This design was run with a modified .lib file in place of the original IHP SG13G2 PDK's. Gate delays, capacitances and power were changed (see the excerpt below), so these are not the results of the original IHP SG13G2. The PDK's .lef, .gds and wire RC files are unchanged.

`src/rtl/winocnn_pkg.sv`:
```
// Shared types and constants for the Winograd CNN PE-array control path.
package winocnn_pkg;

    typedef enum logic {
        SIZE_1X1 = 1'b0,
        SIZE_3X3 = 1'b1
    } size_type_e;

    localparam int TILE_STEP_1X1 = 6;
    localparam int TILE_STEP_3X3 = 4;

    localparam int IDX_W = 9;
    localparam int OD_W  = 8;

    // One extra bit on the tile cursor so "origin >= H/W" is exact at the top edge.
    localparam int CUR_W = IDX_W + 1;

    typedef enum logic [1:0] {
        IDLE  = 2'd0,
        RUN   = 2'd1,
        DRAIN = 2'd2
    } sched_state_t;

    // Spatial distance between consecutive tile origins for a kernel size.
    function automatic logic [2:0] tile_step(input size_type_e st);
        return (st == SIZE_3X3) ? 3'(TILE_STEP_3X3) : 3'(TILE_STEP_1X1);
    endfunction

endpackage

```
`src/rtl/pe_array_scheduler_tile_walker.sv`:
```
// Combinational raster stepper: expands the tile cursor into COLS consecutive
// tile origins (y fastest, then x) and reports where the next wave starts.
module tile_walker
    import winocnn_pkg::*;
#(
    parameter int COLS = 4
) (
    input  logic [CUR_W-1:0]            cur_x,
    input  logic [CUR_W-1:0]            cur_y,
    input  logic [2:0]                  step,
    input  logic [IDX_W-1:0]            h,
    input  logic [IDX_W-1:0]            w,
    output logic [COLS-1:0]             slot_valid,
    output logic [COLS-1:0][IDX_W-1:0]  slot_x,
    output logic [COLS-1:0][IDX_W-1:0]  slot_y,
    output logic [CUR_W-1:0]            next_x,
    output logic [CUR_W-1:0]            next_y,
    output logic                        exhausted
);

    logic [CUR_W-1:0] walk_x;
    logic [CUR_W-1:0] walk_y;

    // Step the cursor COLS times; a slot is live only while its row origin is inside H.
    always_comb begin
        walk_x     = cur_x;
        walk_y     = cur_y;
        slot_valid = '0;
        slot_x     = '0;
        slot_y     = '0;
        for (int s = 0; s < COLS; s++) begin
            slot_valid[s] = (walk_x < CUR_W'(h));
            slot_x[s]     = walk_x[IDX_W-1:0];
            slot_y[s]     = walk_y[IDX_W-1:0];
            walk_y        = walk_y + CUR_W'(step);
            if (walk_y >= CUR_W'(w)) begin
                walk_y = '0;
                walk_x = walk_x + CUR_W'(step);
            end
        end
        next_x    = walk_x;
        next_y    = walk_y;
        exhausted = (walk_x >= CUR_W'(h));
    end

endmodule

```
`src/rtl/pe_array_scheduler.sv`:
```
// Wave scheduler for the ROWS x COLS systolic Winograd PE array. Each launched
// wave pairs COLS data tiles with ROWS output depths; skewed delay lines make
// data and weights of a wave meet in every PE on the same cycle.
module pe_array_scheduler
    import winocnn_pkg::*;
#(
    parameter int ROWS        = 4,
    parameter int COLS        = 4,
    parameter int DRAIN_EXTRA = 2
) (
    input  logic                   clk,
    input  logic                   reset,
    input  logic                   start_i,
    input  logic [IDX_W-1:0]       cfg_h_i,
    input  logic [IDX_W-1:0]       cfg_w_i,
    input  logic [OD_W-1:0]        cfg_od_i,
    input  logic                   cfg_size_type_i,
    input  logic                   feed_ready_i,
    output logic                   busy_o,
    output logic                   done_o,
    output logic [COLS-1:0]        col_valid_o,
    output logic [COLS*IDX_W-1:0]  col_x_o,
    output logic [COLS*IDX_W-1:0]  col_y_o,
    output logic [ROWS-1:0]        row_valid_o,
    output logic [ROWS*OD_W-1:0]   row_od_o,
    output logic                   size_type_o
);

    localparam int                DRAIN_LEN  = ((ROWS > COLS) ? ROWS : COLS) + DRAIN_EXTRA;
    localparam int                ODX_W      = OD_W + 1;
    localparam logic [ODX_W-1:0]  ROWS_X     = ODX_W'(ROWS);
    localparam logic [7:0]        DRAIN_LOAD = 8'(DRAIN_LEN - 1);

    sched_state_t state, next_state;

    logic [IDX_W-1:0] h_q;
    logic [IDX_W-1:0] w_q;
    logic [OD_W-1:0]  od_q;
    logic [2:0]       step_q;
    logic [CUR_W-1:0] cur_x;
    logic [CUR_W-1:0] cur_y;
    logic [ODX_W-1:0] od_base;
    logic [7:0]       drain_cnt;

    logic                        launch;
    logic                        last_wave;
    logic                        start_degenerate;
    logic [COLS-1:0]             slot_valid;
    logic [COLS-1:0][IDX_W-1:0]  slot_x;
    logic [COLS-1:0][IDX_W-1:0]  slot_y;
    logic [CUR_W-1:0]            next_x;
    logic [CUR_W-1:0]            next_y;
    logic                        exhausted;
    logic [ROWS-1:0]             row_slot_valid;
    logic [ROWS-1:0][OD_W-1:0]   row_slot_od;

    assign start_degenerate = (cfg_h_i == '0) || (cfg_w_i == '0) || (cfg_od_i == '0);

    tile_walker #(
        .COLS (COLS)
    ) u_walker (
        .cur_x      (cur_x),
        .cur_y      (cur_y),
        .step       (step_q),
        .h          (h_q),
        .w          (w_q),
        .slot_valid (slot_valid),
        .slot_x     (slot_x),
        .slot_y     (slot_y),
        .next_x     (next_x),
        .next_y     (next_y),
        .exhausted  (exhausted)
    );

    // Each row of the current od group carries od_base + r while that depth exists.
    always_comb begin
        row_slot_valid = '0;
        row_slot_od    = '0;
        for (int r = 0; r < ROWS; r++) begin
            row_slot_valid[r] = (od_base + ODX_W'(r)) < {1'b0, od_q};
            row_slot_od[r]    = OD_W'(od_base + ODX_W'(r));
        end
    end

    // State register.
    always_ff @(posedge clk or negedge reset) begin
        if (!reset) begin
            state <= IDLE;
        end else begin
            state <= next_state;
        end
    end

    // Next state plus the launch / last-wave decisions for this cycle.
    always_comb begin
        next_state = state;
        launch     = 1'b0;
        last_wave  = 1'b0;
        case (state)
            IDLE: begin
                if (start_i) begin
                    next_state = start_degenerate ? DRAIN : RUN;
                end
            end
            RUN: begin
                launch    = feed_ready_i;
                last_wave = feed_ready_i && exhausted && ((od_base + ROWS_X) >= {1'b0, od_q});
                if (last_wave) begin
                    next_state = DRAIN;
                end
            end
            DRAIN: begin
                if (drain_cnt == '0) begin
                    next_state = IDLE;
                end
            end
            default: next_state = IDLE;
        endcase
    end

    // Layer configuration, loop cursors, drain timer and busy/done flags.
    always_ff @(posedge clk or negedge reset) begin
        if (!reset) begin
            h_q         <= '0;
            w_q         <= '0;
            od_q        <= '0;
            step_q      <= '0;
            size_type_o <= 1'b0;
            cur_x       <= '0;
            cur_y       <= '0;
            od_base     <= '0;
            drain_cnt   <= '0;
            busy_o      <= 1'b0;
            done_o      <= 1'b0;
        end else begin
            done_o <= 1'b0;
            case (state)
                IDLE: begin
                    if (start_i) begin
                        h_q         <= cfg_h_i;
                        w_q         <= cfg_w_i;
                        od_q        <= cfg_od_i;
                        step_q      <= tile_step(size_type_e'(cfg_size_type_i));
                        size_type_o <= cfg_size_type_i;
                        cur_x       <= '0;
                        cur_y       <= '0;
                        od_base     <= '0;
                        drain_cnt   <= '0;
                        busy_o      <= 1'b1;
                    end
                end
                RUN: begin
                    if (launch) begin
                        if (exhausted) begin
                            cur_x   <= '0;
                            cur_y   <= '0;
                            od_base <= od_base + ROWS_X;
                        end else begin
                            cur_x <= next_x;
                            cur_y <= next_y;
                        end
                        if (last_wave) begin
                            drain_cnt <= DRAIN_LOAD;
                        end
                    end
                end
                DRAIN: begin
                    if (drain_cnt == '0) begin
                        done_o <= 1'b1;
                        busy_o <= 1'b0;
                    end else begin
                        drain_cnt <= drain_cnt - 8'd1;
                    end
                end
                default: ;
            endcase
        end
    end

    for (genvar c = 0; c < COLS; c++) begin : g_col
        logic [c:0]            v_pipe;
        logic [c:0][IDX_W-1:0] x_pipe;
        logic [c:0][IDX_W-1:0] y_pipe;

        // Column c delay line: launch register plus c skew stages; dead slots carry zeros.
        always_ff @(posedge clk or negedge reset) begin
            if (!reset) begin
                v_pipe <= '0;
                x_pipe <= '0;
                y_pipe <= '0;
            end else begin
                v_pipe[0] <= launch && slot_valid[c];
                x_pipe[0] <= (launch && slot_valid[c]) ? slot_x[c] : '0;
                y_pipe[0] <= (launch && slot_valid[c]) ? slot_y[c] : '0;
                for (int k = 1; k <= c; k++) begin
                    v_pipe[k] <= v_pipe[k-1];
                    x_pipe[k] <= x_pipe[k-1];
                    y_pipe[k] <= y_pipe[k-1];
                end
            end
        end

        assign col_valid_o[c]              = v_pipe[c];
        assign col_x_o[c*IDX_W +: IDX_W]   = x_pipe[c];
        assign col_y_o[c*IDX_W +: IDX_W]   = y_pipe[c];
    end

    for (genvar r = 0; r < ROWS; r++) begin : g_row
        logic [r:0]           v_pipe;
        logic [r:0][OD_W-1:0] od_pipe;

        // Row r delay line: launch register plus r skew stages; dead slots carry zeros.
        always_ff @(posedge clk or negedge reset) begin
            if (!reset) begin
                v_pipe  <= '0;
                od_pipe <= '0;
            end else begin
                v_pipe[0]  <= launch && row_slot_valid[r];
                od_pipe[0] <= (launch && row_slot_valid[r]) ? row_slot_od[r] : '0;
                for (int k = 1; k <= r; k++) begin
                    v_pipe[k]  <= v_pipe[k-1];
                    od_pipe[k] <= od_pipe[k-1];
                end
            end
        end

        assign row_valid_o[r]            = v_pipe[r];
        assign row_od_o[r*OD_W +: OD_W]  = od_pipe[r];
    end

endmodule

```
`config.mk`:
```
export PLATFORM = ihp-sg13g2
export DESIGN_NAME = pe_array_scheduler
export DESIGN_NICKNAME = d
export VERILOG_FILES = /design/src/rtl/winocnn_pkg.sv /design/src/rtl/pe_array_scheduler_tile_walker.sv /design/src/rtl/pe_array_scheduler.sv
export SDC_FILE = /design/constraint.sdc
export NUM_CORES = 1
export LEC_CHECK = 0
export BUFFER_PORTS_ARGS = -buffer_cell sg13g2_buf_4
export CORE_UTILIZATION = 45
export CTS_CLUSTER_SIZE = 8
export DETAILED_ROUTE_END_ITERATION = 7
export GPL_TIMING_DRIVEN = 1
export LIB_FILES = /design/modified/sg13g2_stdcell_typ_1p20V_25C.lib
export PLACE_DENSITY = 0.7
export SYNTH_ARGS = -nofsm -noshare
export SYNTH_HDL_FRONTEND = slang
export SYNTH_SLANG_ARGS = --single-unit
```
`constraint.sdc`:
```
create_clock -name clk -period 16.27 [get_ports clk]
set_input_delay 0.8135 -clock clk [delete_from_list [all_inputs] [get_ports clk]]
set_output_delay 0.8135 -clock clk [all_outputs]
set_load 0.02 [all_outputs]
```
`ihp-sg13g2_excerpts/config.mk`:
```
# Some lines of ihp-sg13g2/config.mk
# A value set with ?= is a default, which the design's own settings replace.
export DONT_USE_CELLS += \
sg13g2_lgcp_1 \
sg13g2_sighold \
sg13g2_slgcp_1 \
sg13g2_dfrbp_2
export IO_PLACER_V ?= Metal2
export IO_PLACER_H ?= Metal3
export MIN_ROUTING_LAYER    ?= Metal2
export MAX_ROUTING_LAYER    ?= Metal5
```
`ihp-sg13g2_excerpts/tech.lef`:
```
# Some lines of ihp-sg13g2/lef/sg13g2_tech.lef
LAYER Metal2
  TYPE ROUTING ;
  DIRECTION VERTICAL ;
  PITCH 0.48 ;
  WIDTH 0.20 ;
END Metal2
LAYER Metal3
  TYPE ROUTING ;
  DIRECTION HORIZONTAL ;
  PITCH 0.42 ;
  WIDTH 0.20 ;
END Metal3
LAYER Metal4
  TYPE ROUTING ;
  DIRECTION VERTICAL ;
  PITCH 0.48 ;
  WIDTH 0.20 ;
END Metal4
LAYER Metal5
  TYPE ROUTING ;
  DIRECTION HORIZONTAL ;
  PITCH 0.42 ;
  WIDTH 0.20 ;
END Metal5
# Some lines of ihp-sg13g2/lef/sg13g2_stdcell.lef
SITE CoreSite
  CLASS CORE ;
  SIZE 0.48 BY 3.78 ;
END CoreSite
```
`ihp-sg13g2_excerpts/setRC.tcl`:
```
# Some lines of ihp-sg13g2/setRC.tcl
# kohm/um and pF/um, for estimates until the routed wires are extracted.
set_layer_rc -layer Metal2 -resistance 2.53519E-03 -capacitance 1.69121E-04
set_layer_rc -layer Metal3 -resistance 1.54329E-03 -capacitance 1.82832E-04
set_layer_rc -layer Metal4 -resistance 6.31424E-04 -capacitance 1.66454E-04
set_layer_rc -layer Metal5 -resistance 6.84051E-04 -capacitance 8.57431E-05
set_wire_rc -signal -resistance 2.07259E-03 -capacitance 1.73072E-04
set_wire_rc -clock -resistance 2.48603E-03 -capacitance 1.44812E-04
```
`ihp-sg13g2_excerpts/modified/cells.lib`:
```
/* Modified .lib (not the original IHP SG13G2 values) */
/* Excerpt of the modified library that the flow read. It holds, for a selection of cell families,
   the type with the most instances after synthesis of run 1. It also covers part of the worst setup
   path after layout of run 1. Delay tables are given for some arcs of that path, cut to the rows
   and columns near its slews and loads. Of an arc's conditions, only those that set its delay on
   the path are kept. Further tables are examples, with their first few index points only. Other
   cells, attributes and tables are omitted. */
/* /design/modified/sg13g2_stdcell_typ_1p20V_25C.lib (modified) */
library (sg13g2_stdcell_typ_1p20V_25C) {
  delay_model : table_lookup;
  capacitive_load_unit (1,pf);
  leakage_power_unit : "1pW";
  time_unit : "1ns";
  voltage_unit : "1V";
  input_threshold_pct_fall : 50;
  input_threshold_pct_rise : 50;
  nom_voltage : 1.2;
  output_threshold_pct_fall : 50;
  output_threshold_pct_rise : 50;
  slew_lower_threshold_pct_fall : 20;
  slew_lower_threshold_pct_rise : 20;
  slew_upper_threshold_pct_fall : 80;
  slew_upper_threshold_pct_rise : 80;
  power_lut_template (POWER_7x7ds1) {
    variable_1 : input_transition_time;
    variable_2 : total_output_net_capacitance;
  }
  lu_table_template (TIMING_DELAY_7x7ds1) {
    variable_1 : input_net_transition;
    variable_2 : total_output_net_capacitance;
  }
  power_lut_template (passive_POWER_7x1ds1) {
    variable_1 : input_transition_time;
  }
  cell (sg13g2_a21oi_1) {
    area : 9.072;
    cell_leakage_power : 60.6728;
    pin (Y) {
      direction : "output";
      function : "!((A1*A2)+B1)";
    }
    pin (A1) {
      direction : "input";
      capacitance : 0.00298378;
    }
    pin (A2) {
      direction : "input";
      capacitance : 0.003019;
    }
    pin (B1) {
      direction : "input";
      capacitance : 0.00284951;
    }
  }
  cell (sg13g2_a221oi_1) {
    area : 14.5152;
    pin (Y) {
      direction : "output";
      function : "!((A1*A2)+(B1*B2)+C1)";
      timing () {
        related_pin : "B1";
        timing_sense : negative_unate;
        timing_type : combinational;
        when : "(A1 * !A2 * B2 * !C1)";
        cell_rise (TIMING_DELAY_7x7ds1) {
          index_1 ("0.0966, 0.174");
          index_2 ("0.0234, 0.039, 0.0648");
          values ( \
            "0.541077, 0.770409, 1.14852", \
            "0.584182, 0.814091, 1.19278" \
          );
        }
      }
    }
    pin (A1) {
      direction : "input";
      capacitance : 0.00293688;
    }
    pin (A2) {
      direction : "input";
      capacitance : 0.00297245;
    }
    pin (B1) {
      direction : "input";
      capacitance : 0.00289528;
    }
    pin (B2) {
      direction : "input";
      capacitance : 0.00299038;
    }
    pin (C1) {
      direction : "input";
      capacitance : 0.00282734;
    }
  }
  cell (sg13g2_and2_1) {
    area : 9.072;
    cell_leakage_power : 90.8226;
    pin (X) {
      direction : "output";
      function : "(A*B)";
      timing () {
        related_pin : "A";
        timing_sense : positive_unate;
        timing_type : combinational;
        cell_fall (TIMING_DELAY_7x7ds1) {
          index_1 ("0.174, 0.3294");
          index_2 ("0.001, 0.0234, 0.039");
          values ( \
            "0.117504, 0.179953, 0.217341", \
            "0.148575, 0.214902, 0.252267" \
          );
        }
      }
    }
    pin (A) {
      direction : "input";
      capacitance : 0.00249171;
    }
    pin (B) {
      direction : "input";
      capacitance : 0.0024854;
    }
  }
  cell (sg13g2_buf_1) {
    area : 7.2576;
    cell_leakage_power : 87.1504;
    pin (X) {
      direction : "output";
      function : "A";
      timing () {
        related_pin : "A";
        timing_sense : positive_unate;
        timing_type : combinational;
        cell_rise (TIMING_DELAY_7x7ds1) {
          index_1 ("0.0966, 0.174");
          index_2 ("0.0234, 0.039");
          values ( \
            "0.15072, 0.194804", \
            "0.172487, 0.216486" \
          );
        }
      }
      internal_power () {
        related_pin : "A";
        rise_power (POWER_7x7ds1) {
          index_1 ("0.0186, 0.0966");
          index_2 ("0.001, 0.0234, 0.039");
          values ( \
            "0.00765732, 0.00820672, 0.00819261", \
            "0.00729369, 0.00774401, 0.00784692" \
          );
        }
      }
    }
    pin (A) {
      direction : "input";
      capacitance : 0.00244446;
    }
  }
  cell (sg13g2_dfrbpq_1) {
    area : 48.9888;
    cell_leakage_power : 301.204;
    pin (Q) {
      direction : "output";
      function : "IQ";
      timing () {
        related_pin : "CLK";
        timing_sense : non_unate;
        timing_type : rising_edge;
        cell_rise (TIMING_DELAY_7x7ds1) {
          index_1 ("0.0186, 0.0966");
          index_2 ("0.0234, 0.039");
          values ( \
            "0.21934, 0.262223", \
            "0.257105, 0.300103" \
          );
        }
      }
    }
    pin (CLK) {
      direction : "input";
      capacitance : 0.00293586;
      internal_power () {
        rise_power (passive_POWER_7x1ds1) {
          index_1 ("0.0186, 0.0966");
          values ( \
            "0.00817463, 0.00788877" \
          );
        }
      }
    }
    pin (D) {
      direction : "input";
      capacitance : 0.0015048;
    }
    pin (RESET_B) {
      direction : "input";
      capacitance : 0.00539186;
    }
    ff (IQ,IQN) {
      clear : "RESET_B'";
      clocked_on : "CLK";
      next_state : "D";
    }
  }
  cell (sg13g2_inv_1) {
    area : 5.4432;
    cell_leakage_power : 41.5821;
    pin (Y) {
      direction : "output";
      function : "!(A)";
      timing () {
        related_pin : "A";
        timing_sense : negative_unate;
        timing_type : combinational;
        cell_fall (TIMING_DELAY_7x7ds1) {
          index_1 ("0.3294, 0.6408, 1.263");
          index_2 ("0.001, 0.0234");
          values ( \
            "0.0889157, 0.281948", \
            "0.114767, 0.386548", \
            "0.148619, 0.531583" \
          );
        }
      }
    }
    pin (A) {
      direction : "input";
      capacitance : 0.00260938;
    }
  }
  cell (sg13g2_mux2_1) {
    area : 18.144;
    cell_leakage_power : 137.95;
    pin (X) {
      direction : "output";
      function : "(!S*A0)+(S*A1)";
      timing () {
        related_pin : "A0";
        timing_sense : positive_unate;
        timing_type : combinational;
        cell_rise (TIMING_DELAY_7x7ds1) {
          index_1 ("0.0186, 0.0966");
          index_2 ("0.001, 0.0234, 0.039");
          values ( \
            "0.100314, 0.189982, 0.246345", \
            "0.145406, 0.235497, 0.291982" \
          );
        }
      }
    }
    pin (A0) {
      direction : "input";
      capacitance : 0.00261372;
    }
    pin (A1) {
      direction : "input";
      capacitance : 0.00271153;
    }
    pin (S) {
      direction : "input";
      capacitance : 0.00474729;
    }
  }
  cell (sg13g2_nand2_1) {
    area : 7.2576;
    cell_leakage_power : 85.3079;
    pin (Y) {
      direction : "output";
      function : "!(A*B)";
    }
    pin (A) {
      direction : "input";
      capacitance : 0.0024819;
    }
    pin (B) {
      direction : "input";
      capacitance : 0.00256118;
    }
  }
  cell (sg13g2_nand3_1) {
    area : 9.072;
    pin (Y) {
      direction : "output";
      function : "!(A*B*C)";
      timing () {
        related_pin : "C";
        timing_sense : negative_unate;
        timing_type : combinational;
        cell_fall (TIMING_DELAY_7x7ds1) {
          index_1 ("0.0966, 0.174, 0.3294, 0.6408");
          index_2 ("0.001, 0.0234");
          values ( \
            "0.114392, 0.308793", \
            "0.137847, 0.345253", \
            "0.170084, 0.407692", \
            "0.212146, 0.511111" \
          );
        }
      }
    }
    pin (A) {
      direction : "input";
      capacitance : 0.0024766;
    }
    pin (B) {
      direction : "input";
      capacitance : 0.00258816;
    }
    pin (C) {
      direction : "input";
      capacitance : 0.00256209;
    }
  }
  cell (sg13g2_nor2_1) {
    area : 7.2576;
    cell_leakage_power : 51.4126;
    pin (Y) {
      direction : "output";
      function : "!(A+B)";
      timing () {
        related_pin : "A";
        timing_sense : negative_unate;
        timing_type : combinational;
        cell_rise (TIMING_DELAY_7x7ds1) {
          index_1 ("0.0186, 0.0966");
          index_2 ("0.001, 0.0234, 0.039");
          values ( \
            "0.0545323, 0.224792, 0.341505", \
            "0.0852938, 0.265252, 0.382357" \
          );
        }
      }
    }
    pin (A) {
      direction : "input";
      capacitance : 0.00349678;
    }
    pin (B) {
      direction : "input";
      capacitance : 0.00335692;
    }
  }
  cell (sg13g2_o21ai_1) {
    area : 9.072;
    cell_leakage_power : 110.177;
    pin (Y) {
      direction : "output";
      function : "!((A1+A2)*B1)";
      timing () {
        related_pin : "B1";
        timing_sense : negative_unate;
        timing_type : combinational;
        when : "(!A1 * A2)";
        cell_fall (TIMING_DELAY_7x7ds1) {
          index_1 ("0.0966, 0.174");
          index_2 ("0.001, 0.0234, 0.039");
          values ( \
            "0.0533714, 0.171501, 0.239341", \
            "0.0648508, 0.206604, 0.279047" \
          );
        }
      }
      internal_power () {
        related_pin : "B1";
        rise_power (POWER_7x7ds1) {
          index_1 ("0.0186, 0.0966, 0.174");
          index_2 ("0.001, 0.0234");
          values ( \
            "0.00203685, 0.00265452", \
            "0.00185239, 0.00237064", \
            "0.00203072, 0.00219666" \
          );
        }
      }
    }
    pin (A1) {
      direction : "input";
      capacitance : 0.00313554;
    }
    pin (A2) {
      direction : "input";
      capacitance : 0.00310676;
    }
    pin (B1) {
      direction : "input";
      capacitance : 0.00298496;
    }
  }
  cell (sg13g2_or2_1) {
    area : 9.072;
    cell_leakage_power : 135.576;
    pin (X) {
      direction : "output";
      function : "(A+B)";
    }
    pin (A) {
      direction : "input";
      capacitance : 0.00204906;
    }
    pin (B) {
      direction : "input";
      capacitance : 0.00190661;
    }
  }
  cell (sg13g2_or3_1) {
    area : 12.7008;
    pin (X) {
      direction : "output";
      function : "(A+B+C)";
      timing () {
        related_pin : "C";
        timing_sense : positive_unate;
        timing_type : combinational;
        cell_rise (TIMING_DELAY_7x7ds1) {
          index_1 ("0.3294, 0.6408, 1.263");
          index_2 ("0.001, 0.0234, 0.039");
          values ( \
            "0.225646, 0.335359, 0.401239", \
            "0.29355, 0.415647, 0.481497", \
            "0.380618, 0.525815, 0.593109" \
          );
        }
      }
    }
    pin (A) {
      direction : "input";
      capacitance : 0.00215321;
    }
    pin (B) {
      direction : "input";
      capacitance : 0.00209793;
    }
    pin (C) {
      direction : "input";
      capacitance : 0.00199456;
    }
  }
  cell (sg13g2_tielo) {
    area : 7.2576;
    cell_leakage_power : 49.7493;
    pin (L_LO) {
      direction : "output";
      function : "0";
    }
  }
  cell (sg13g2_xnor2_1) {
    area : 14.5152;
    cell_leakage_power : 216.191;
    pin (Y) {
      direction : "output";
      function : "!(A^B)";
      timing () {
        related_pin : "B";
        timing_sense : non_unate;
        timing_type : combinational;
        cell_rise (TIMING_DELAY_7x7ds1) {
          index_1 ("0.0186, 0.0966, 0.174");
          index_2 ("0.001, 0.0234");
          values ( \
            "0.0603392, 0.230669", \
            "0.096562, 0.276765", \
            "0.119279, 0.320636" \
          );
        }
      }
    }
    pin (A) {
      direction : "input";
      capacitance : 0.00522826;
    }
    pin (B) {
      direction : "input";
      capacitance : 0.00473213;
    }
  }
}
```
(results with the modified .lib)
======== Word level (Yosys, flattened, before mapping) ========
Index checks and enable logic that the tools add are counted.
operators by class
  mux-type cells .......................... 49
  reductions and logical operators ........ 26
  magnitude comparators ................... 14
  add/subtract/negate cells ............... 13
  eq/ne operators ......................... 9
operator list
  operator                                                            count
  10-bit two-way mux                                                  13
  9-bit two-way mux                                                   11
  10-bit by 3-bit adder with 10-bit output                            8
  8-bit two-way mux                                                   8
  10-bit by 9-bit >= comparator with 1-bit output                     5
  10-bit by 9-bit less-than comparator with 1-bit output              4
  10-bit case mux with 2 select lines                                 2
  9-bit by 8-bit less-than comparator with 1-bit output               4
  8-bit case mux with 3 select lines                                  1
  9-bit by 2-bit adder with 9-bit output, second input constant       2
  9-bit zero test                                                     2
  9-bit case mux with 2 select lines                                  1
  8-bit zero test                                                     2
  2-bit != test, second input constant                                7
  1-bit logical AND                                                   10
  2-bit two-way mux                                                   5
  9-bit by 1-bit adder with 9-bit output, second input constant       1
  9-bit by 3-bit adder with 9-bit output, second input constant       1
  9-bit by 8-bit >= comparator with 1-bit output                      1
  3-bit AND reduction                                                 3
  8-bit by 1-bit subtractor with 8-bit output, second input constant  1
  1-bit two-way mux                                                   6
  2-bit case mux with 3 select lines                                  1
  5-bit AND reduction                                                 1
  other kinds (9)                                                     11
storage, ports and cells
  output and inout port bits .............. 115
  bits of input ports ..................... 31
  logic and storage cells ................. 161
  flip-flop bits (word level) ............. 351

======== Logic depth before layout (Yosys ltp) ========
Gate-level depths: netlist of run 1.
  depth in word-level cells ............... 19
  mapped depth ............................ 40
  mapped depth without buffers ............ 24

======== Hierarchy ========
From an unflattened synthesis of run 1, not the netlist that was laid out.
second synthesis, totals
  cells, all modules ...................... 1817
  area total of the unflattened synthesis .. 30591.4 um^2
modules (own cells, without submodules)
  module              area an instance (um^2)  cells an instance  times used  sequential area each (um^2)
  pe_array_scheduler  21195.7                  852                1           16509.2
  tile_walker         9395.8                   965                1           0.0

======== Least setup slack after synthesis of run 1 ========
OpenSTA, ideal clock, no wires.
  path type ............................... register -> register
  start ................................... register cur_y[2]
  end ..................................... register drain_cnt[5]
  stages on the path, launching flop included .. 38
  buffers on the path ..................... 13
  library setup time ...................... 120 ps
  setup slack ............................. 10121 ps
  required time ........................... 16150 ps
  arrival ................................. 6029 ps
  clock period less this slack ............ 6149 ps
  cells stage by stage .................... dfrbpq_1 buf_8 a21o_1 buf_4 a22oi_1 buf_4 nand3b_1 buf_2 a21oi_2 or3_1 a22oi_1 buf_4 mux2_1 buf_4 a22oi_1 buf_2 o21ai_1 a221oi_1 [2 not listed] buf_1 nand3_1 buf_2 buf_2 nand3_1 a221oi_1 buf_1 inv_1 a21o_1 xnor2_1 a221oi_1 a221oi_1 o21ai_1 a21o_2 buf_8 a22oi_1 buf_4 a21o_1
on the way
  longest elaborated chain between the ends .. 18
  elaborated cells on any way between the ends .. 24
  classes of those cells .................. add/sub: 7; order compare: 5; eq/ne: 1; mux: 8; reduce/logical: 3
RTL lines
  item                                               RTL line                              text
  start: declaration                                 pe_array_scheduler.sv:41              logic [CUR_W-1:0] cur_y;
  start signal: assignment                           pe_array_scheduler.sv:160             cur_y <= next_y;
  10-bit by 3-bit adder with 10-bit output *         pe_array_scheduler_tile_walker.sv:35  walk_y = walk_y + CUR_W'(step);
  10-bit by 9-bit >= comparator with 1-bit output    pe_array_scheduler_tile_walker.sv:36  if (walk_y >= CUR_W'(w)) begin
  10-bit two-way mux                                 pe_array_scheduler_tile_walker.sv:36
  10-bit by 3-bit adder with 10-bit output           pe_array_scheduler_tile_walker.sv:35
  10-bit by 9-bit >= comparator with 1-bit output    pe_array_scheduler_tile_walker.sv:36
  10-bit two-way mux                                 pe_array_scheduler_tile_walker.sv:36
  10-bit by 3-bit adder with 10-bit output           pe_array_scheduler_tile_walker.sv:35
  10-bit by 9-bit >= comparator with 1-bit output    pe_array_scheduler_tile_walker.sv:36
  10-bit two-way mux                                 pe_array_scheduler_tile_walker.sv:36
  10-bit by 3-bit adder with 10-bit output           pe_array_scheduler_tile_walker.sv:35
  10-bit by 9-bit >= comparator with 1-bit output    pe_array_scheduler_tile_walker.sv:36
  10-bit two-way mux *                               pe_array_scheduler_tile_walker.sv:36
  10-bit by 9-bit >= comparator with 1-bit output *  pe_array_scheduler_tile_walker.sv:43  exhausted = (walk_x >= CUR_W'(h));
  1-bit logical AND * (2 in series)                  pe_array_scheduler.sv:107             last_wave = feed_ready_i && exhausted && ((od_base + ROWS_X) >= {1'b0, od_q});
  1-bit two-way mux *                                pe_array_scheduler.sv:99              case (state)
  2-bit != test (no line) *                          --
  5-bit AND reduction (no line) *                    --
  end signal: assignment                             pe_array_scheduler.sv:172             drain_cnt <= drain_cnt - 8'd1;
  end: declaration                                   pe_array_scheduler.sv:43              logic [7:0] drain_cnt;
Mark *: on every way between the ends. The rest lies on a longest branch, timed or not.
A chain may end at the register's enable or synchronous reset.

======== Worst setup path after layout of run 1 ========
  start ................................... register cur_y[3]
  end ..................................... register drain_cnt[6]
The elaborated chain is that of the path after synthesis.

======== Use of the excerpt's cells after synthesis of run 1 ========
instances and area
  library cell      count  area (um^2)
  dfrbpq_1          324    15872.4
  buf_1             193    1400.7
  nor2_1            143    1037.8
  o21ai_1           142    1288.2
  nand2_1           134    972.5
  a21oi_1           84     762.0
  nand3_1           70     635.0
  xnor2_1           59     856.4
  and2_1            58     526.2
  inv_1             57     310.3
  a221oi_1          39     566.1
  mux2_1            27     489.9
  or2_1             22     199.6
  or3_1             11     139.7
  tielo             1      7.3
  other types (22)  308    3464.4
  all cells         1672   28528.6

======== Slew, load and delay along the final worst setup path of run 1 ========
With extracted wires. A load is pins plus wire; the timer also models wire resistance, so a delay can differ from the table's value at that load.
start of the path
  path type ............................... register -> register
  clock arrival at the launching flip-flop .. 0.3467 ns
arc by arc
  library cell    timing arc  transitions  input wire delay (ns)  input transition (ns)  fanout  output load (pF)  arc delay (ns)
  dfrbpq_1        CLK->Q      rise->rise   0.0000                 0.0268                 8       0.0378            0.2625
  buf_1           A->X        rise->rise   0.0001                 0.1565                 6       0.0382            0.2090
  buf_1           A->X        rise->rise   0.0005                 0.1631                 8       0.0366            0.2063
  nand3_1         C->Y        rise->fall   0.0002                 0.1563                 1       0.0069            0.1864
  a21oi_2         A2->Y       fall->rise   0.0001                 0.1438                 6       0.0416            0.3625
  nand3_1         C->Y        rise->fall   0.0015                 0.3378                 2       0.0093            0.2602
  xnor2_1         B->Y        fall->rise   0.0001                 0.1711                 3       0.0204            0.2914
  a22oi_1         A2->Y       rise->fall   0.0002                 0.2650                 3       0.0122            0.2994
  and2_1          A->X        fall->fall   0.0002                 0.2079                 3       0.0142            0.1614
  a221oi_1        B2->Y       fall->rise   0.0001                 0.0602                 6       0.0370            0.7356
  a21o_2          A1->X       rise->rise   0.0007                 0.8461                 2       0.0079            0.4755
  nand3_1         B->Y        rise->fall   0.0000                 0.0989                 4       0.0294            0.3588
  [4 not listed]  --          --           --                     --                     --      --                --
  nand3_1         B->Y        rise->fall   0.0006                 0.3251                 1       0.0034            0.1921
  a221oi_1        B1->Y       fall->rise   0.0000                 0.1526                 8       0.0298            0.6660
  inv_1           A->Y        rise->fall   0.0003                 0.7221                 3       0.0110            0.2469
  a221oi_1        B2->Y       fall->rise   0.0000                 0.2035                 7       0.0310            0.7318
  or3_1           C->X        rise->rise   0.0009                 0.7308                 1       0.0043            0.3245
  nand3_1         B->Y        rise->fall   0.0000                 0.0768                 1       0.0044            0.1301
  a21oi_1         A1->Y       fall->rise   0.0000                 0.1590                 1       0.0046            0.1790
  o21ai_1         B1->Y       rise->fall   0.0000                 0.1368                 2       0.0110            0.1176
  a21o_2          A2->X       fall->fall   0.0001                 0.1099                 7       0.0267            0.3410
  buf_1           A->X        fall->fall   0.0001                 0.1095                 6       0.0349            0.1727
  a22oi_1         B2->Y       fall->rise   0.0008                 0.1151                 5       0.0241            0.3799
  a21o_1          A2->X       rise->rise   0.0005                 0.3845                 1       0.0023            0.3198
end of the path
  arrival ................................. 9.5632 ns
  required time ........................... 16.4848 ns
  setup slack ............................. 6.9216 ns

(results with the modified .lib)
==> summary.md, run 1 <==
| Metric | Value |
|---|---|
| Status | finished clean |
| Post-synth top area share | 0.556 |
| Hold crit path type | flip-flop to flip-flop |
| Worst-Margin Slew | 0.846 ns |
| CP Capture Type | flip-flop |
| Top layer used by detailed routing | Metal5 |
| Tcrit/Tclk final | 0.575 |
| MaxCap Viol Count | 0 |
| Clock transition at path regs | 0.03 ns |
| WL per Instance | 30.5 um |
| I/O Pins | 146 |
| CTS tree | built |
| Max VDD drop | 1560 uV |
| IO Port Bufs | 137 |
| Maximum clock rate | 0.107 GHz |
| Reg power frac | 0.351 |
| Diode count | 0 |
| Max-fanout violation count | 0 |
| Crit-path max cell delay | 0.74 ns |
| GPL Wtd Cong | 0.547 |
| Clock tree buffer depth | 3 |
| Sw Share | 0.328 |
| PD cells | 90.8 mW/mm^2 |
| DRC errors left | 0 |
| Slew HR | 0.663 |
| Total power | 2.92 mW |
| Die ar. | 0.0822 mm^2 |
| Area delta synth->final | 12.9% |
| Fin. Hold Viols | 0 |
| Cts hold-fix bufs | 0 |
| Top post-synthesis cells by area | dfrbpq_1, buf_1, o21ai_1 |
| # setup viols final | 0 |
| FF+latch count, synth | 324 |
| Core Region | 0.0627 mm^2 |
| Metal2 wire length | 25.9 mm |
| DR pass1 iterations | 5 |
| # clock sinks | 324 |
| Core Util, Final | 0.513 |
| Internal power | 1.96 mW |
| Worst Path Arrival | 9.56 ns |
| Worst Path Buf+Inv | 4 |
| Nets | 1818 |
| Min Tclk post-route | 9.35 ns |
| Detailed Place HPWL | 42.5 mm |
| Syn. warnings | 1 |
| Die Y | 287 um |
| WL Metal4 | 2.84 mm |
| Post-Syn Area | 0.0285 mm^2 |
| Die W | 287 um |
| P_sw | 958 uW |
| Yosys cell types | 37 |
| Crit path max fanout | 8 |
| Crit path kind | flip-flop to flip-flop |
| Num CTS Buffers | 50 |
| Clock power frac | 0.296 |
| Global-route wire length before repair | 84.6 mm |
| CP required | 16.48 ns |
| Highest-delay cell along the critical path | a221oi_1 |
| Largest net degree at the start of global routing | 9 |
| Slew Limit Fails | 0 |
| Std cell rows | 66 |
| Clock root buffer master | buf_8 |
| Via-to-Cell Ratio | 6.73 |
| Detail Route Metal3 WL | 25.6 mm |
| Total GRT Usage | 0.0863 |
| Cells resized by post-CTS repair | 0 |
| Starting Density | 0.455 |
| Initial antenna violation count | 0 |
| RSZ-0062 raised after global routing | false |
| TAP cells | 0 |
| Clock Latency Late Sink | 0.35 ns |
| LEAKAGE | 1760 nW |
| Vias | 12.1k |
| # H-tree levels | 3 |
| Crit path top cell by count | nand3_1 |
| Fraction of layout instances using a drive strength above 1 | 0.120 |
| Setup repair bufs after CTS | 0 |
| DR iter-0 viols | 829 |
| Sequential fraction of the synthesis area | 0.556 |
| DRT antenna net count | 0 |
| Vias in the first global route | 12.2k |
| Post-Syn Area per Cell | 17.1 um^2 |
| Yosys top cell by area | dfrbpq_1 |
| Final wirelength | 54.7 mm |
| Gr ovfl total | 0 |
| Final Cell Area | 0.0322 mm^2 |
| Fin Clk Skew | 0.0209 ns |
| Type of element launching the critical path | flip-flop |
| Post-Place Cell Area | 0.0298 mm^2 |
| Syn Inst Count | 1672 |
| CP delay by family, top | compound AO/OA/AOI/OAI gates |
| Setup tns final | 0 ns |
| Logic pwr share | 0.353 |
[per-stage QoR]
step / std cells / hold slack (ns) / setup slack, ns
finish: 1793 / 0.174 / 6.92
floorplan: 1679 / 0.182 / 10.12
CTS: 1793 / 0.175 / 7.14
global placement: 1735 / 0.182 / 7.57
detailed placement: 1735 / 0.183 / 7.17
global route: 1793 / 0.181 / 5.90
[sequential cells by signal (all words and copies together), names as in the netlist, 6 cells and up]
name,flops
g_col.y_pipe,63
drain_cnt,8
col_x_o,24
g_row.v_pipe,6
h_q,9
cur_x,8
w_q,9
g_col.x_pipe,56
row_od_o,22
cur_y,9
col_y_o,27
g_row.od_pipe,51
od_q,8
g_col.v_pipe,10
od_base,7
[placed cells by master, fill, tap and decap left out, drive strengths merged, types with 28 or more instances in the layout]
master and count:
a221oi 39, buf 336, nor2b 28, a21o 45
inv 60, and2 58, nand2 136, a22oi 28
dfrbpq 324, xnor2 59, nand3 70, a21oi 93
o21ai 142, nor2 144, nor3 67
[cells in the mapped netlist]
cell type and count:
nand2_1 134, nor4_1 16, nor2_1 143, nand2_2 2, buf_2 16, buf_8 4, a221oi_1 39, inv_1 57
nor3_1 64, xnor2_1 59, a21o_1 43, nor3_2 3, nand4_1 22, a21oi_1 84, a21o_2 2, mux2_1 27
inv_2 2, and4_1 10, nand2b_1 17, xor2_1 9, nor4_2 1, and3_1 12, a21oi_2 9, dfrbpq_1 324
nor2_2 1, nor2b_1 28, nand3_1 70, or2_1 22, buf_4 10, buf_1 193, and2_1 58, o21ai_1 142
or4_1 4, nand3b_1 5, tielo 1, a22oi_1 28, or3_1 11
[power by group through the flow]
stage	clock, mW	sequential, mW	combinational (mW)
2_1_floorplan	0	0.997	0.773
3_3_place_gp	0	1.03	0.993
3_5_place_dp	0	1.03	1.00
4_1_cts	0.872	1.03	1.01
5_1_grt	0.901	1.04	1.12
6_report	0.865	1.03	1.03
[final cells by class]
| cell class | instances | area (um^2) |
|---|---|---|
| clock inverters | 1 | 10.9 |
| flip-flops and latches | 324 | 15900 |
| multi-input cells | 1065 | 10500 |
| inverters | 59 | 325 |
| tie cells | 8 | 58.1 |
| fillers | 3454 | 30500 |
| clock buffers | 57 | 2390 |
| repair buffers | 279 | 3020 |
[final timing paths]
| check | from | to | slack, ns | cells after the start |
|---|---|---|---|---|
| worst min-delay path | g_col[3].y_pipe[2] | g_col[3].y_pipe[11] | 0.17 | 0 |
| max in group asynchronous | reset | w_q[2] | 13.80 | 8 |
| worst min register to register | g_col[3].y_pipe[2] | g_col[3].y_pipe[11] | 0.17 | 0 |
| worst max register to register | cur_y[3] | drain_cnt[6] | 6.92 | 27 |
| worst max-delay path | cur_y[3] | drain_cnt[6] | 6.92 | 27 |
| min in group asynchronous | reset | g_col[3].v_pipe[3] | 0.69 | 1 |
[logic make-up after synthesis]
group,synth area share
xor+xnor,0.0346
simple gates,0.191
other cells,0.000254
flops,0.556
mux,0.0172
compound gates,0.127
buf+inv,0.0740
[metal layers]
metal	GRT usage	vias to the layer above
Metal1	-	6096
Metal2	0.202	5444
Metal3	0.146	488
Metal4	0.00161	34
Metal5	0.000759	-
(Power assumes the default switching activity.)
==> run 2, diff against run 1 <==
Settings changed: PLACE_DENSITY 0.7 to 0.72.
Clock period 16.27 ns to 7.6 ns, I/O delays scaled along.
(results with the modified .lib)
==> summary.md, run 2 (same netlist as run 1, synthesis figures left out) <==
| Metric | Value |
|---|---|
| Sw Share | 0.326 |
| Clock Latency Late Sink | 0.35 ns |
| MaxCap Viol Count | 0 |
| Detail Route Metal3 WL | 26.0 mm |
| Crit path max fanout | 8 |
| Vias in the first global route | 12.3k |
| Total GRT Usage | 0.0875 |
| Largest net degree at the start of global routing | 9 |
| Clock tree buffer depth | 3 |
| Fraction of layout instances using a drive strength above 1 | 0.129 |
| CTS tree | built |
| Regs by FF count | g_col.y_pipe: 63 flops, g_col.x_pipe: 56 flops, g_row.od_pipe: 51 flops |
| Die Y | 287 um |
| Internal power | 4.35 mW |
| IO Port Bufs | 137 |
| LEAKAGE | 1730 nW |
| GPL Wtd Cong | 0.576 |
| Crit path kind | flip-flop to flip-flop |
| Vias | 12.4k |
| Detailed Place HPWL | 43.0 mm |
| Die W | 287 um |
| Initial antenna violation count | 0 |
| Fin. Hold Viols | 0 |
| Final wirelength | 55.4 mm |
| Die ar. | 0.0822 mm^2 |
| Tcrit/Tclk final | 0.962 |
| WL per Instance | 29.7 um |
| P_sw | 2.10 mW |
| WL Metal4 | 3.01 mm |
| Crit path top cell by count | buf_1 |
| Status | finished clean |
| Highest-delay cell along the critical path | or3_1 |
| DR iter-0 viols | 965 |
| Clock root buffer master | buf_8 |
| Min Tclk post-route | 7.31 ns |
| CP Capture Type | flip-flop |
| # clock sinks | 324 |
| Largest register by flop count | g_col.y_pipe |
| Clock transition at path regs | 0.03 ns |
| Crit-path max cell delay | 0.36 ns |
| Diode count | 0 |
| # setup viols final | 0 |
| Num CTS Buffers | 50 |
| Final Hold Slack | 0.173 ns |
| Gr ovfl total | 0 |
| TAP cells | 0 |
| Max VDD drop | 6690 uV |
| Cts hold-fix bufs | 0 |
| Starting Density | 0.455 |
| DRC errors left | 0 |
| Fin Clk Skew | 0.0201 ns |
| Via-to-Cell Ratio | 6.64 |
| Placed Cells | 1776 |
| Logic pwr share | 0.372 |
| DR pass1 iterations | 5 |
| Post-Layout Cell Count | 1864 |
| Global-route wire length before repair | 85.3 mm |
| DRT antenna net count | 0 |
| # H-tree levels | 3 |
| Hold crit path type | flip-flop to flip-flop |
| Most common library cell in the layout ignoring fill and taps | dfrbpq_1 |
| Slew HR | 0.758 |
| Max-fanout violation count | 0 |
| CP required | 7.80 ns |
| Worst-Margin Slew | 0.606 ns |
| Metal2 wire length | 26.2 mm |
| Worst Path Arrival | 7.51 ns |
| Nets | 1889 |
| Most frequent cells in the layout | dfrbpq_1, buf_1, o21ai_1 |
| Reg power frac | 0.341 |
| I/O Pins | 146 |
| Std cell rows | 66 |
| Core Region | 0.0627 mm^2 |
| PD cells | 197 mW/mm^2 |
| Area delta synth->final | 15.0% |
| Number of flip-flops in the largest register | 63 |
| Clock power frac | 0.287 |
| Maximum clock rate | 0.137 GHz |
| Slew Limit Fails | 0 |
| Type of element launching the critical path | flip-flop |
run 2: path summary, 6_finish.rpt:
check / depth (start not counted) / start / end / slack (ns)
max: 32 / cur_y[1] / od_base[5] / 0.29
min: 0 / g_col[3].y_pipe[3] / g_col[3].y_pipe[12] / 0.17
max reg2reg: 32 / cur_y[1] / od_base[5] / 0.29
min reg2reg: 0 / g_col[3].y_pipe[3] / g_col[3].y_pipe[12] / 0.17
max in group asynchronous: 6 / reset / g_row[0].od_pipe[5] / 6.03
min in group asynchronous: 1 / reset / g_col[2].y_pipe[0] / 0.27
run 2: critical path, delay by kind of cell, from the launching register on:
family	cells	cell delay, ns
flops	1	0.24
simple gates	9	1.71
buf+inv	9	1.53
xor+xnor	1	0.18
compound gates	12	3.22
mux	1	0.29
run 2: power groups by stage:
stage | Combinational, mW | Clock (mW) | Sequential (mW)
final | 2.40 | 1.85 | 2.20
after global routing | 2.60 | 1.94 | 2.22
after CTS | 2.26 | 1.88 | 2.20
after detailed placement | 2.24 | 0 | 2.21
after global placement | 2.20 | 0 | 2.21
after floorplan | 1.66 | 0 | 2.13
run 2: through the flow:
stage	power (mW)	instance area [um^2]	setup WS (ns)	utilization	TNS [ns]
detailed placement	4.45	30200	-0.0755	0.481	-0.185
global route	6.77	32800	-0.107	0.523	-1.61
finish	6.45	32800	0.290	0.523	0
CTS	6.33	32600	0.00296	0.519	0
global placement	4.41	30200	0.378	0.481	0
floorplan	3.79	28600	1.45	-	0
run 2: metal layers:
metal	track usage	share of wire	vias up
Metal4	0.00375	0.054	35
Metal1	-	-	6250
Metal3	0.149	0.47	520
Metal5	0.000422	0.0044	-
Metal2	0.202	0.47	5568
run 2: repair_timing:
item                                    4_1_cts  5_1_grt
pin swaps                                     1       22
resized for setup                             0        7
endpoints found under the setup margin       11       70
setup buffers                                 2       28
run 2: cell type report:
| type | instances | area (um^2) |
|---|---|---|
| Fill cell | 3442 | 29900 |
| Sequential cell | 324 | 15900 |
| Multi-Input combinational cell | 1065 | 10600 |
| Timing Repair Buffer | 350 | 3600 |
| Clock buffer | 57 | 2390 |
| Inverter | 59 | 325 |
| Tie cell | 8 | 58.1 |
| Clock inverter | 1 | 10.9 |
==> run 3, diff against run 2 <==
Settings changed: CORE_UTILIZATION 45 to 53, PLACE_DENSITY 0.72 to 0.83.
(results with the modified .lib)
==> summary.md, run 3 (same netlist as run 1, synthesis figures left out) <==
| Metric | Value |
|---|---|
| Largest net degree at the start of global routing | 9 |
| Setup tns final | 0 ns |
| Clock tree buffer depth | 3 |
| Most frequent cells in the layout | dfrbpq_1, buf_1, o21ai_1 |
| Initial antenna violation count | 0 |
| Via-to-Cell Ratio | 6.77 |
| Most common library cell in the layout ignoring fill and taps | dfrbpq_1 |
| WL per Instance | 29.1 um |
| Status | finished clean |
| Detailed Place HPWL | 41.4 mm |
| Worst Path Buf+Inv | 14 |
| Number of flip-flops in the largest register | 63 |
| Core Region | 0.0533 mm^2 |
| PD cells | 195 mW/mm^2 |
| Slew Limit Fails | 0 |
| Worst Path Arrival | 7.59 ns |
| Slew HR | 0.802 |
| Area delta synth->final | 15.3% |
| Post-Place Cell Area | 0.0301 mm^2 |
| CP required | 7.81 ns |
| Type of element launching the critical path | flip-flop |
| Post-Place Setup Slack | -0.0793 ns |
| Vias | 12.7k |
| LEAKAGE | 1240 nW |
| Die W | 267 um |
| Fin Clk Skew | 0.0356 ns |
| Maximum clock rate | 0.135 GHz |
| # clock sinks | 324 |
| Worst setup margin | 0.215 ns |
| Clock transition at path regs | 0.03 ns |
| Reg2reg setup slack | 0.21 ns |
| Final Cell Area | 0.0329 mm^2 |
| MaxCap Viol Count | 0 |
| DRT antenna net count | 0 |
| Crit path top cell by count | buf_1 |
| Cts hold-fix bufs | 0 |
| DRC errors left | 0 |
| Worst-Margin Slew | 0.498 ns |
| IO Port Bufs | 137 |
| Diode count | 0 |
| GPL Wtd Cong | 0.590 |
| Global-route wire length before repair | 84.0 mm |
| Vias in the first global route | 12.2k |
| Hold crit path type | flip-flop to flip-flop |
| Max VDD drop | 3540 uV |
| Crit path kind | flip-flop to flip-flop |
| Min Tclk post-route | 7.39 ns |
| Crit path max fanout | 8 |
| # H-tree levels | 3 |
| Total GRT Usage | 0.0971 |
| Fraction of layout instances using a drive strength above 1 | 0.128 |
| Fill cells | 2568 |
| Tcrit/Tclk final | 0.972 |
| Crit-path max cell delay | 0.46 ns |
| CP delay by family, top | compound AO/OA/AOI/OAI gates |
| Fin. Hold Viols | 0 |
| # setup viols final | 0 |
| Max-fanout violation count | 0 |
| Std cell rows | 61 |
| Highest-delay cell along the critical path | a221oi_1 |
| Die ar. | 0.0713 mm^2 |
| Largest register by flop count | g_col.y_pipe |
| Starting Density | 0.535 |
| I/O Pins | 146 |
| Num CTS Buffers | 50 |
| CP Capture Type | flip-flop |
| Clock Latency Late Sink | 0.35 ns |
| Final wirelength | 54.5 mm |
| Nets | 1901 |
| Clock root buffer master | buf_8 |
| Gr ovfl total | 0 |
| DR iter-0 viols | 1111 |
| DR pass1 iterations | 5 |
| CTS tree | built |
| Die Y | 267 um |
| Regs by FF count | g_col.y_pipe: 63 flops, g_col.x_pipe: 56 flops, g_row.od_pipe: 51 flops |
| TAP cells | 0 |
## run 3: changes by cell type in the layout (fill, tap and decap cells not counted), sizes merged
cell / delta
buf: +12
## run 3: worst reg2reg max path: cells and delay by family, from the launching register on
| family | cells | stage delay (ns) |
|---|---|---|
| compound gates | 14 | 3.26 |
| mux | 1 | 0.21 |
| simple gates | 7 | 1.39 |
| flops | 1 | 0.26 |
| xor+xnor | 1 | 0.24 |
| buf+inv | 14 | 1.93 |
## run 3: power by group
| part | total [mW] | switching (mW) | internal [mW] |
|---|---|---|---|
| combinational | 2.39 | 1.45 | 0.938 |
| sequential | 2.19 | 0.135 | 2.06 |
| clock | 1.85 | 0.508 | 1.34 |
| total | 6.43 | 2.09 | 4.33 |
## run 3: final cells by class
type	count	area [um^2]	area share
clock inverter	1	10.9	0.000331
multi-input combinational	1065	10600	0.322
timing repair buffer	362	3650	0.111
inverter	59	327	0.00993
clock buffer	57	2390	0.0726
sequential	324	15900	0.483
tie	8	58.1	0.00177
## run 3: final timing paths
kind,start,cells after the start,endpoint
worst max-delay path,step_q[1],37,drain_cnt[5]
worst min-delay path,g_col[3].y_pipe[2],0,g_col[3].y_pipe[11]
worst max register to register,step_q[1],37,drain_cnt[5]
worst min register to register,g_col[3].y_pipe[2],0,g_col[3].y_pipe[11]
max in group asynchronous,reset,10,g_col[1].y_pipe[2]
min in group asynchronous,reset,1,col_x_o[34]
## run 3: routing by layer
layer | wire (um) | track usage | vias to the layer above
Metal2 | 26300 | 0.236 | 5728
Metal1 | - | - | 6260
Metal4 | 3940 | 0.00618 | 39
Metal3 | 24000 | 0.155 | 680
Metal5 | 256 | 0 | -
## run 3: what timing repair did
| item | in CTS | in global routing |
|---|---|---|
| gates resized for setup | 0 | 13 |
| pin swaps | 2 | 33 |
| setup endpoints to repair | 7 | 52 |
| setup buffers | 5 | 43 |
## run 3: through the flow
stage	utilization	hold WS, ns	instances	power [mW]
after floorplan	-	0.182	1679	3.79
final	0.617	0.173	1876	6.43
after detailed placement	0.564	0.183	1770	4.38
after global placement	0.564	0.182	1769	4.33
after CTS	0.610	0.179	1833	6.26
after global routing	0.617	0.171	1876	6.72
